--- config.mk ---
export PLATFORM = asap7
export DESIGN_NAME = pipe_delay_line
export DESIGN_NICKNAME = d
export VERILOG_FILES = /design/src/rtl/pipe_delay_line.sv
export SDC_FILE = /design/constraint.sdc
export NUM_CORES = 1
export LEC_CHECK = 0
export ABC_CLOCK_PERIOD_IN_PS = 610
export BUFFER_PORTS_ARGS = -buffer_cell BUFx2_ASAP7_75t_R
export CAP_MARGIN = 20
export CORE_MARGIN = 1
export CORE_UTILIZATION = 58
export CORNER = TC
export CTS_CLUSTER_DIAMETER = 30
export DETAILED_ROUTE_END_ITERATION = 12
export HOLD_SLACK_MARGIN = 12.0
export PLACE_DENSITY = 0.87
export SYNTH_ARGS = -nofsm -noshare
export SYNTH_HDL_FRONTEND = slang
export SYNTH_SLANG_ARGS = --single-unit
--- constraint.sdc ---
# times in ps, capacitances in fF
create_clock -name clk -period 610 [get_ports clk]
set_clock_uncertainty 5 [all_clocks]
set_input_delay 30.5 -clock clk [delete_from_list [all_inputs] [get_ports clk]]
set_output_delay 30.5 -clock clk [all_outputs]
set_load 1 [all_outputs]
--- src/rtl/pipe_delay_line.sv ---
// pipe_delay_line: DEPTH-stage payload delay line with a valid bit per stage,
// global stall and flush, and asynchronous active-high reset.
// Optional feature macro: PIPE_OCCUPANCY_EN adds an occupancy counter port
// tracking the number of valid stages.
// Invalid stages always hold zero data, so out_data is zero whenever
// out_valid is low.
module pipe_delay_line #(
  parameter int unsigned WIDTH = 64,
  parameter int unsigned DEPTH = 3
) (
  input  logic                         clk,
  input  logic                         reset,
  input  logic                         in_valid,
  input  logic [WIDTH-1:0]             in_data,
  input  logic                         stall,
  input  logic                         flush,
`ifdef PIPE_OCCUPANCY_EN
  output logic [$clog2(DEPTH+1)-1:0]   occupancy,
`endif
  output logic                         out_valid,
  output logic [WIDTH-1:0]             out_data
);

  logic [DEPTH-1:0] valid_q, valid_d;
  logic [WIDTH-1:0] data_q [DEPTH];
  logic [WIDTH-1:0] data_d [DEPTH];

  // Next-state: flush beats stall, stall beats shift; bubbles enter with zero data
  always_comb begin
    valid_d = valid_q;
    data_d  = data_q;
    if (flush) begin
      valid_d = '0;
      for (int unsigned k = 0; k < DEPTH; k++) begin
        data_d[k] = '0;
      end
    end else if (!stall) begin
      valid_d[0] = in_valid;
      data_d[0]  = in_valid ? in_data : '0;
      for (int unsigned k = 1; k < DEPTH; k++) begin
        valid_d[k] = valid_q[k-1];
        data_d[k]  = data_q[k-1];
      end
    end
  end

  // Stage registers, cleared immediately by reset
  always_ff @(posedge clk or posedge reset) begin
    if (reset) begin
      valid_q <= '0;
      for (int unsigned k = 0; k < DEPTH; k++) begin
        data_q[k] <= '0;
      end
    end else begin
      valid_q <= valid_d;
      for (int unsigned k = 0; k < DEPTH; k++) begin
        data_q[k] <= data_d[k];
      end
    end
  end

  // Outputs come straight from the last stage, no input-to-output path
  always_comb begin
    out_valid = valid_q[DEPTH-1];
    out_data  = data_q[DEPTH-1];
  end

`ifdef PIPE_OCCUPANCY_EN
  localparam int unsigned OccW = $clog2(DEPTH + 1);

  logic [OccW-1:0] occ_q, occ_d;

  // Count tracks popcount(valid_q): one enters at stage 0, one leaves at the end
  always_comb begin
    occ_d = occ_q;
    if (flush) begin
      occ_d = '0;
    end else if (!stall) begin
      occ_d = occ_q + OccW'(in_valid) - OccW'(valid_q[DEPTH-1]);
    end
  end

  // Occupancy register
  always_ff @(posedge clk or posedge reset) begin
    if (reset) begin
      occ_q <= '0;
    end else begin
      occ_q <= occ_d;
    end
  end

  assign occupancy = occ_q;
`endif

endmodule
==> results of run 1 <==
[worst paths after layout]
check / to
worst max-delay path: data_q[167]$_DFFE_PP0P_
worst min register to register: data_q[157]$_DFFE_PP0P_
worst max register to register: out_data[16]$_DFFE_PP0P_
min in group clk: data_q[183]$_DFFE_PP0P_
worst min-delay path: data_q[133]$_DFFE_PP0P_
max in group asynchronous: data_q[190]$_DFFE_PP0P_
[flip-flops by register name (all words and copies together) (netlist names)]
signal	count
data_q	128
valid_q	3
out_data	64
[power by group]
group,switching [uW],internal (uW)
clock network,139,150
logic,64.6,60.2
registers,9.74,264
total,213,474
[critical path, cell delays in order]
cell,delay (ps)
BUFx5,49
INVx5,98
BUFx3,78
AND2x2,36
BUFx2,17
AO32x1,25
[metal layers]
| metal | vias to the layer above | GRT usage (%) |
|---|---|---|
| M1 | 3382 | - |
| M2 | 5001 | 22.7 |
| M3 | 708 | 22.6 |
| M4 | 114 | 2.21 |
| M5 | 0 | 3.12 |
| M6 | 0 | 0 |
| M7 | - | 0 |
[cells in the final DEF (no fill, tap or decap), drive strengths merged]
| cell type | Yosys | layout |
|---|---|---|
| AND2 | 67 | 67 |
| AO32 | 64 | 64 |
| BUF | 134 | 352 |
| CKINVDC | 0 | 1 |
| DFFASRHQN | 195 | 195 |
| INV | 133 | 141 |
| NAND2 | 130 | 130 |
| OA21 | 1 | 1 |
| OA211 | 130 | 130 |
| TIEHI | 1 | 195 |
[area by class of cell]
| class | instances | area (sq um) | area share (%) |
|---|---|---|---|
| clock buffer | 23 | 4.27 | 2.65 |
| tap | 110 | 3.21 | 1.99 |
| clock inverter | 9 | 1.05 | 0.651 |
| timing repair buffer | 329 | 24.3 | 15.1 |
| multi-input combinational | 392 | 40.0 | 24.8 |
| tie | 195 | 8.53 | 5.29 |
| sequential | 195 | 73.9 | 45.8 |
| inverter | 133 | 5.95 | 3.69 |
[timing repair]
item | 4_1_cts | 5_1_grt
hold buffers | 179 | 11
setup buffers | 0 | 0
hold endpoints to repair | 148 | 11
[per-stage QoR]
step	setup slack, ps	util (%)	hold slack [ps]
4_1_cts	305	72.3	12.0
5_1_grt	288	72.6	12.2
3_5_place_dp	234	64.0	66.6
2_1_floorplan	40.6	-	49.1
3_3_place_gp	238	64.0	66.0
6_report	275	72.6	10.9
[kinds of logic after synthesis]
kind of cell,Yosys count
AO/OA/AOI/OAI,195
buffers and inverters,267
flip-flops,195
other,1
AND/OR/NAND/NOR,197
==> flow_summary.toml, run 1 <==
[setup_path]
critPathRequiredTime_ps = 662
critPathLaunch = "stall"
r2r_start = "data_q[80]$_DFFE_PP0P_"
crit_type = "input port to flop"
crit_path_end_kind = "flop"
worst_setup_path_start_kind = "input port"
r2r_slack_ps = 461
arrival_ps = 387
path_max_fanout = 98
worstRegToRegCells = 2

[sta]
fin_setup_tns_ps = 0
period_share_pct = 54.8
worst_pin_slew_ps = 362
hold_viol = 0
setup_viol = 0
drv_slew = 67
rsz0062_at_grt = "no"
max_freq_mhz = 2990
period_needed_ps = 335
max-slew-margin-rel_pct = -13.0

[yosys]
synthAdderAreaFrac_pct = 0
ys_ff_latch = 195
synth-compound-area-share_pct = 17.4
synth_xor_area_share_pct = 0
syn_area_sq_um = 131
synth_largest_area_cell = "DFFASRHQNx1"
yosysMostFrequentCell = "DFFASRHQNx1"
synth-main-ff-cell = "DFFASRHQNx1"
yosys_warnings = 1
yosysTopAreaCellShare_pct = 56.5
synthArstFlopShare_pct = 100
synth_comb_area_leader = "compound AO/OA/AOI/OAI gates"
seq_area_frac_synth_pct = 56.5
netlist_top_cells_area = "DFFASRHQNx1 (56%), OA211x2 (12%), NAND2x1 (8.7%)"
synthTopCellsByCount = "DFFASRHQNx1 (195), INVx1 (132), NAND2x1 (130), OA211x2 (130), BUFx2 (116)"
yosysUniqueCellTypes = 15
synthSimpleGateAreaFrac_pct = 13.2
synthCells = 855
avgSynthCellArea_sq_um = 0.153

[global_routing]
first_global_vias = 8332
grt_pass1_wl_mm = 3.96
grt_max_degree = 196
gr-total-overflow = 0
grt_util_all_layers_pct = 10.3

[clock_network]
cts_inserted_buffers = 17
cts_tree = "built"
clockBufferDepth = 2
clkLatencyLatePin_ps = 85
clkSinkCount = 195
cts-resized-gates = 0
cts.htree.levels = 4
clk_pin_slew_ps = 18
cts-root-buf = "BUFx4"

[die]
die_area_sq_um = 290
die_h_um = 17.0
initial_utilization_pct = 58.9
die_w_um = 17.0
core-area_sq_um = 222
io_pins = 134
num_rows = 55

[cells_and_area]
fill_cells = 970
nets = 1332
drive_gt1_share_pct = 44.0
areaGrowthSynthToFinish_pct = 23.3
antenna_cells = 0
final_area_sq_um = 161
finalNonFillerCells = 1386

[run]
cap_viol_max_count = 0

[routing]
drtIter0Drc = 392
ant_nets = 0
wl_m4_um = 252
wirelength_m2_um = 750
drt_wl_total_mm = 2.44
via_per_inst = 6.64
vias = 9205
remaining_drc_errors = 0
wl_per_cell_um = 1.76
top_layer = "M5"
drt_pass1_iterations = 6
wl_m3_mm = 1.33

[status]
outcome = "complete, but fails checks"
violations = "max-slew violations"

[pwr]
powerDensity_nw_per_um2 = 4260
ir_drop_mv = 1.71
finalPower_uw = 688
p_leak_uw = 0.102

[place]
post_dp_cell_area_sq_um = 142
dpl.hpwl_mm = 1.37
globalplace.congestion = 0.545
port_buffers = 133
dp.cells = 1164

[hold_path]
min_path_type = "input port to asynchronous set/reset pin"
No activity file was read; power rests on OpenSTA's default activity.
==> run 2, diff against run 1 <==
- ABC_AREA: default -> 1
- ABC_CLOCK_PERIOD_IN_PS: 610 -> 290
- CORE_UTILIZATION: 58 -> 53
- PLACE_DENSITY: 0.87 -> 0.84
- clock period: 610 -> 290 ps (I/O delays scaled with it)
==> flow_summary.toml, run 2 <==
[status]
outcome = "finished, final reports clean"

[setup_path]
critical-path-top-delay-family = "flip-flops"
path_cells = "INVx1 -> BUFx2"
rr_endpoint = "data_q[158]$_DFFE_PP0P_"
crit_path_end_kind = "output port"
path_max_fanout = 2
r2r_slack_ps = 130
arrival_ps = 196
critPathSlowestCell = "DFFASRHQNx1"
slowest_delay_ps = 70
critPathRequiredTime_ps = 271
worst_setup_path_start_kind = "flop"
worstRegToRegCells = 4
cp_num_buf_inv = 2
crit_type = "flop to output port"
r2r_start = "data_q[158]$_DFFE_PP0P_"

[yosys]
yosysTopAreaCellShare_pct = 56.0
syn_area_sq_um = 132
yosys_warnings = 1
synthArstFlopShare_pct = 100
seq_area_frac_synth_pct = 56.0
synth-compound-area-share_pct = 20.1
yosysUniqueCellTypes = 15
synth-main-ff-cell = "DFFASRHQNx1"
synth_comb_area_leader = "compound AO/OA/AOI/OAI gates"
synthCells = 769
yosysMostFrequentCell = "DFFASRHQNx1"
synthAdderAreaFrac_pct = 0
avgSynthCellArea_sq_um = 0.172
synth_largest_area_cell = "DFFASRHQNx1"
ys_ff_latch = 195
synthSimpleGateAreaFrac_pct = 8.13
synth_xor_area_share_pct = 0
synthTopCellsByCount = "DFFASRHQNx1 (195), INVx1 (194), OAI22x1 (130)"
netlist_top_cells_area = "DFFASRHQNx1 (56%), OAI22x1 (14%), NAND3x1 (7.8%)"

[sta]
hold_viol = 0
rsz0062_at_grt = "no"
timing.hold.ws_ps = 8.73
fin_setup_tns_ps = 0
period_share_pct = 74.2
period_needed_ps = 215
max_freq_mhz = 4650
drv_slew = 0
worst_pin_slew_ps = 317
max-slew-margin-rel_pct = 1.03
setup_ws_ps = 74.9
setup_viol = 0

[routing]
drt_wl_total_mm = 2.68
drtIter0Drc = 273
wl_m4_um = 262
remaining_drc_errors = 0
drt_pass1_iterations = 4
via_per_inst = 6.18
ant_nets = 0
wirelength_m2_um = 893
vias = 9089
wl_per_cell_um = 1.82
wl_m3_mm = 1.44

[cells_and_area]
nets = 1410
final_common_cell = "BUFx2"
layout_common_cells = "BUFx2 (458), DFFASRHQNx1 (195), TIEHIx1 (195)"
antenna_cells = 0
largest_reg_flops = 128
fill_cells = 991
areaGrowthSynthToFinish_pct = 30.9
finalNonFillerCells = 1470
drive_gt1_share_pct = 37.7
largest-register = "data_q"

[die]
die_w_um = 17.8
die_area_sq_um = 316
core-area_sq_um = 246
io_pins = 134
initial_utilization_pct = 53.6
num_rows = 58
die_h_um = 17.8

[clock_network]
clkSinkCount = 195
cts_inserted_buffers = 17
clk_pin_slew_ps = 17
clkLatencyLatePin_ps = 86
cts.htree.levels = 4
clockBufferDepth = 2
cts-resized-gates = 0
cts-root-buf = "BUFx4"
cts_tree = "built"

[pwr]
ir_drop_mv = 3.85
powerDensity_nw_per_um2 = 7720
p_leak_uw = 0.114
finalPower_uw = 1330

[global_routing]
grt_pass1_wl_mm = 4.09
first_global_vias = 8279
gr-total-overflow = 0
grt_max_degree = 131
grt_util_all_layers_pct = 9.75

[run]
cap_viol_max_count = 0

[place]
port_buffers = 133
dp.cells = 1113
dpl.hpwl_mm = 1.39
globalplace.congestion = 0.555
place_ws_ps = 93.8

[hold_path]
min_to = "data_q[109]$_DFFE_PP0P_"
whs_path_depth = 5
min_path_type = "input port to flop"
hp-start = "flush"
run 2: cell types whose count changed after synthesis, moves of 2 or more:
cell     change
AND2x2      -66
AO32x1      -64
BUFx12f      +8
BUFx2       -47
BUFx3        +6
BUFx6f      +14
INVx1       +62
INVx2        +2
NAND2x1    -129
NAND2x2      +2
NAND3x1     +64
OA211x2    -130
OAI21x1     +65
OAI22x1    +130
run 2: cells by family (layout without fill, tap and decap cells):
kind of cell | Yosys count | count (layout)
buffers and inverters | 310 | 701
AOI/OAI and AO/OA | 195 | 195
DFF | 195 | 195
and+or+nand+nor | 68 | 68
other | 1 | 195
run 2: how the worst max path moves through the flow:
stage	start	slack [ps]	end	cells after the start
2_1_floorplan	reset	12	data_q[100]$_DFFE_PP0P_	1
3_3_place_gp	stall	96	data_q[158]$_DFFE_PP0P_	4
3_5_place_dp	flush	94	data_q[133]$_DFFE_PP0P_	5
4_1_cts	out_data[52]$_DFFE_PP0P_	77	out_data[52]	2
5_1_grt	out_data[58]$_DFFE_PP0P_	68	out_data[58]	2
6_report	out_data[45]$_DFFE_PP0P_	75	out_data[45]	2
run 2: report_power, final:
group | internal [uW] | switching, uW | leakage [uW] | total [uW]
Combinational | 89.5 | 131 | 0.0784 | 220
Sequential | 476 | 16.5 | 0.0280 | 493
Clock | 324 | 295 | 0.00745 | 619
run 2: timing repair:
action / in CTS / in global routing
setup buffers: 0 / 0
endpoints found under the setup margin: 0 / 0
hold buffers: 232 / 93
hold endpoints to repair: 188 / 170
run 2: tightest hold or removal path, delay by kind of cell:
family	cells	cell delay, ps
and+or+nand+nor	1	14
AOI/OAI and AO/OA	1	16
buffers and inverters	3	64
run 2: cell type report:
class | instances | area [sq um] | share of cell area [%]
clock buffers | 24 | 4.42 | 2.56
clock inverters | 8 | 0.816 | 0.473
inverters | 196 | 8.68 | 5.02
multi-input cells | 263 | 37.3 | 21.6
flip-flops and latches | 195 | 73.9 | 42.8
well taps | 116 | 3.38 | 1.96
tie cells | 195 | 8.53 | 4.94
repair buffers | 473 | 35.7 | 20.7
run 2: per-layer routing:
layer | part of all wire, % | track usage, %
M2 | 33 | 22.4
M3 | 54 | 20.1
M4 | 9.8 | 2.62
M5 | 3.1 | 2.88
M6 | 0 | 0
M7 | 0 | 0
run 2: stage by stage:
stage,area (sq um),util [%]
final,173,70.2
after CTS,166,67.4
after global routing,173,70.2
after detailed placement,144,58.4
after global placement,144,58.4
after floorplan,140,-
==> run 3, diff against run 2 <==
- ABC_AREA: 1 -> 0
- ABC_CLOCK_PERIOD_IN_PS: 290 -> 210
- CORE_UTILIZATION: 53 -> 58
- PLACE_DENSITY: 0.84 -> 0.87
- clock period: 290 -> 210 ps (I/O delays scaled with it)
==> flow_summary.toml, run 3 (synthesis results as in run 1) <==
[status]
outcome = "finished, final reports clean"

[routing]
wl_per_cell_um = 1.86
vias = 9895
via_per_inst = 6.65
remaining_drc_errors = 0
drt_pass1_iterations = 4
ant_nets = 0
wl_m3_mm = 1.50
drtIter0Drc = 348
wl_m4_um = 345
drt_wl_total_mm = 2.77
wirelength_m2_um = 798

[cells_and_area]
final_common_cell = "BUFx2"
nets = 1435
areaGrowthSynthToFinish_pct = 30.2
largest_reg_flops = 128
drive_gt1_share_pct = 48.2
largest-register = "data_q"
antenna_cells = 0
layout_common_cells = "BUFx2 (402), DFFASRHQNx1 (195), TIEHIx1 (195)"

[run]
cap_viol_max_count = 0

[sta]
drv_slew = 0
setup_viol = 0
max-slew-margin-rel_pct = 39.6
setup_ws_ps = 9.05
period_needed_ps = 201
rsz0062_at_grt = "no"
worst_pin_slew_ps = 193
period_share_pct = 95.7
fin_setup_tns_ps = 0
max_freq_mhz = 4980
hold_viol = 0

[setup_path]
critPathSlowestCell = "DFFASRHQNx1"
cp_num_buf_inv = 2
worstRegToRegCells = 3
path_cells = "INVx1 -> BUFx2"
crit_path_end_kind = "output port"
path_max_fanout = 2
r2r_slack_ps = 59
critPathRequiredTime_ps = 195
rr_endpoint = "data_q[129]$_DFFE_PP0P_"
cp.depth = 2
r2r_start = "data_q[129]$_DFFE_PP0P_"
critPathLaunch = "out_data[36]$_DFFE_PP0P_"
arrival_ps = 185
critical-path-top-delay-family = "flip-flops"
slowest_delay_ps = 60
crit_type = "flop to output port"
worst_setup_path_start_kind = "flop"

[clock_network]
clockBufferDepth = 2
cts_setup_buffers = 0
cts.htree.levels = 4
clkLatencyLatePin_ps = 86
cts-root-buf = "BUFx4"
clkSinkCount = 195
cts_tree = "built"
clk_pin_slew_ps = 20
cts_inserted_buffers = 17
cts-resized-gates = 0
holdBufCountCts = 245

[pwr]
ir_drop_mv = 6.43
p_leak_uw = 0.115
powerDensity_nw_per_um2 = 12100

[die]
initial_utilization_pct = 58.9
num_rows = 55
core-area_sq_um = 222
die_h_um = 17.0
die_w_um = 17.0
die_area_sq_um = 290
io_pins = 134

[place]
place_ws_ps = 18.0
port_buffers = 133
globalplace.congestion = 0.552
dpl.hpwl_mm = 1.49

[hold_path]
hp-start = "in_data[13]"
min_path_type = "input port to flop"
min_to = "data_q[141]$_DFFE_PP0P_"
whs_path_depth = 7

[global_routing]
grt_pass1_wl_mm = 4.33
first_global_vias = 9068
grt_max_degree = 99
gr-total-overflow = 0
grt_util_all_layers_pct = 11.5
## run 3: per-layer routing
layer	up-vias	track usage, %
M1	3588	-
M2	5262	25.2
M3	925	25.1
M4	118	2.53
M5	2	3.62
M6	0	0
M7	-	0
## run 3: through the flow
stage	total power (uW)	hold WS (ps)	instance area, sq um	utilization (%)	instances
global placement	1120	33.3	145	65.4	1187
floorplan	1080	29.1	139	-	1049
CTS	2040	-41.8	169	75.9	1464
finish	2060	22.8	170	76.7	1489
detailed placement	1120	33.4	145	65.4	1187
global route	2110	18.4	170	76.7	1489
## run 3: worst min-delay path: cells and delay by family
kind                   cells  cell delay, ps
AO/OA/AOI/OAI              1              18
buffers and inverters      5              83
AND/OR/NAND/NOR            1              18
## run 3: area by class of cell
type,instances,area [sq um]
clock inverters,12,1.59
fillers,851,51.8
multi-input cells,392,40.0
repair buffers,432,33.2
clock buffers,20,3.89
tie cells,195,8.53
flip-flops and latches,195,73.9
well taps,110,3.21
inverters,133,5.96
## run 3: how the worst max path moves through the flow
| stage | to | slack (ps) |
|---|---|---|
| floorplan | data_q[100]$_DFFE_PP0P_ | 28 |
| global placement | data_q[66]$_DFFE_PP0P_ | 21 |
| detailed placement | data_q[64]$_DFFE_PP0P_ | 18 |
| CTS | out_data[13] | 9 |
| global route | out_data[36] | 1 |
| finish | out_data[36] | 9 |
## run 3: where the power goes
group	internal, uW	switching [uW]	leakage [uW]	total, uW
Clock	420	447	0.00755	867
Sequential	766	29.2	0.0297	795
Combinational	198	201	0.0781	399
Total	1380	677	0.115	2060
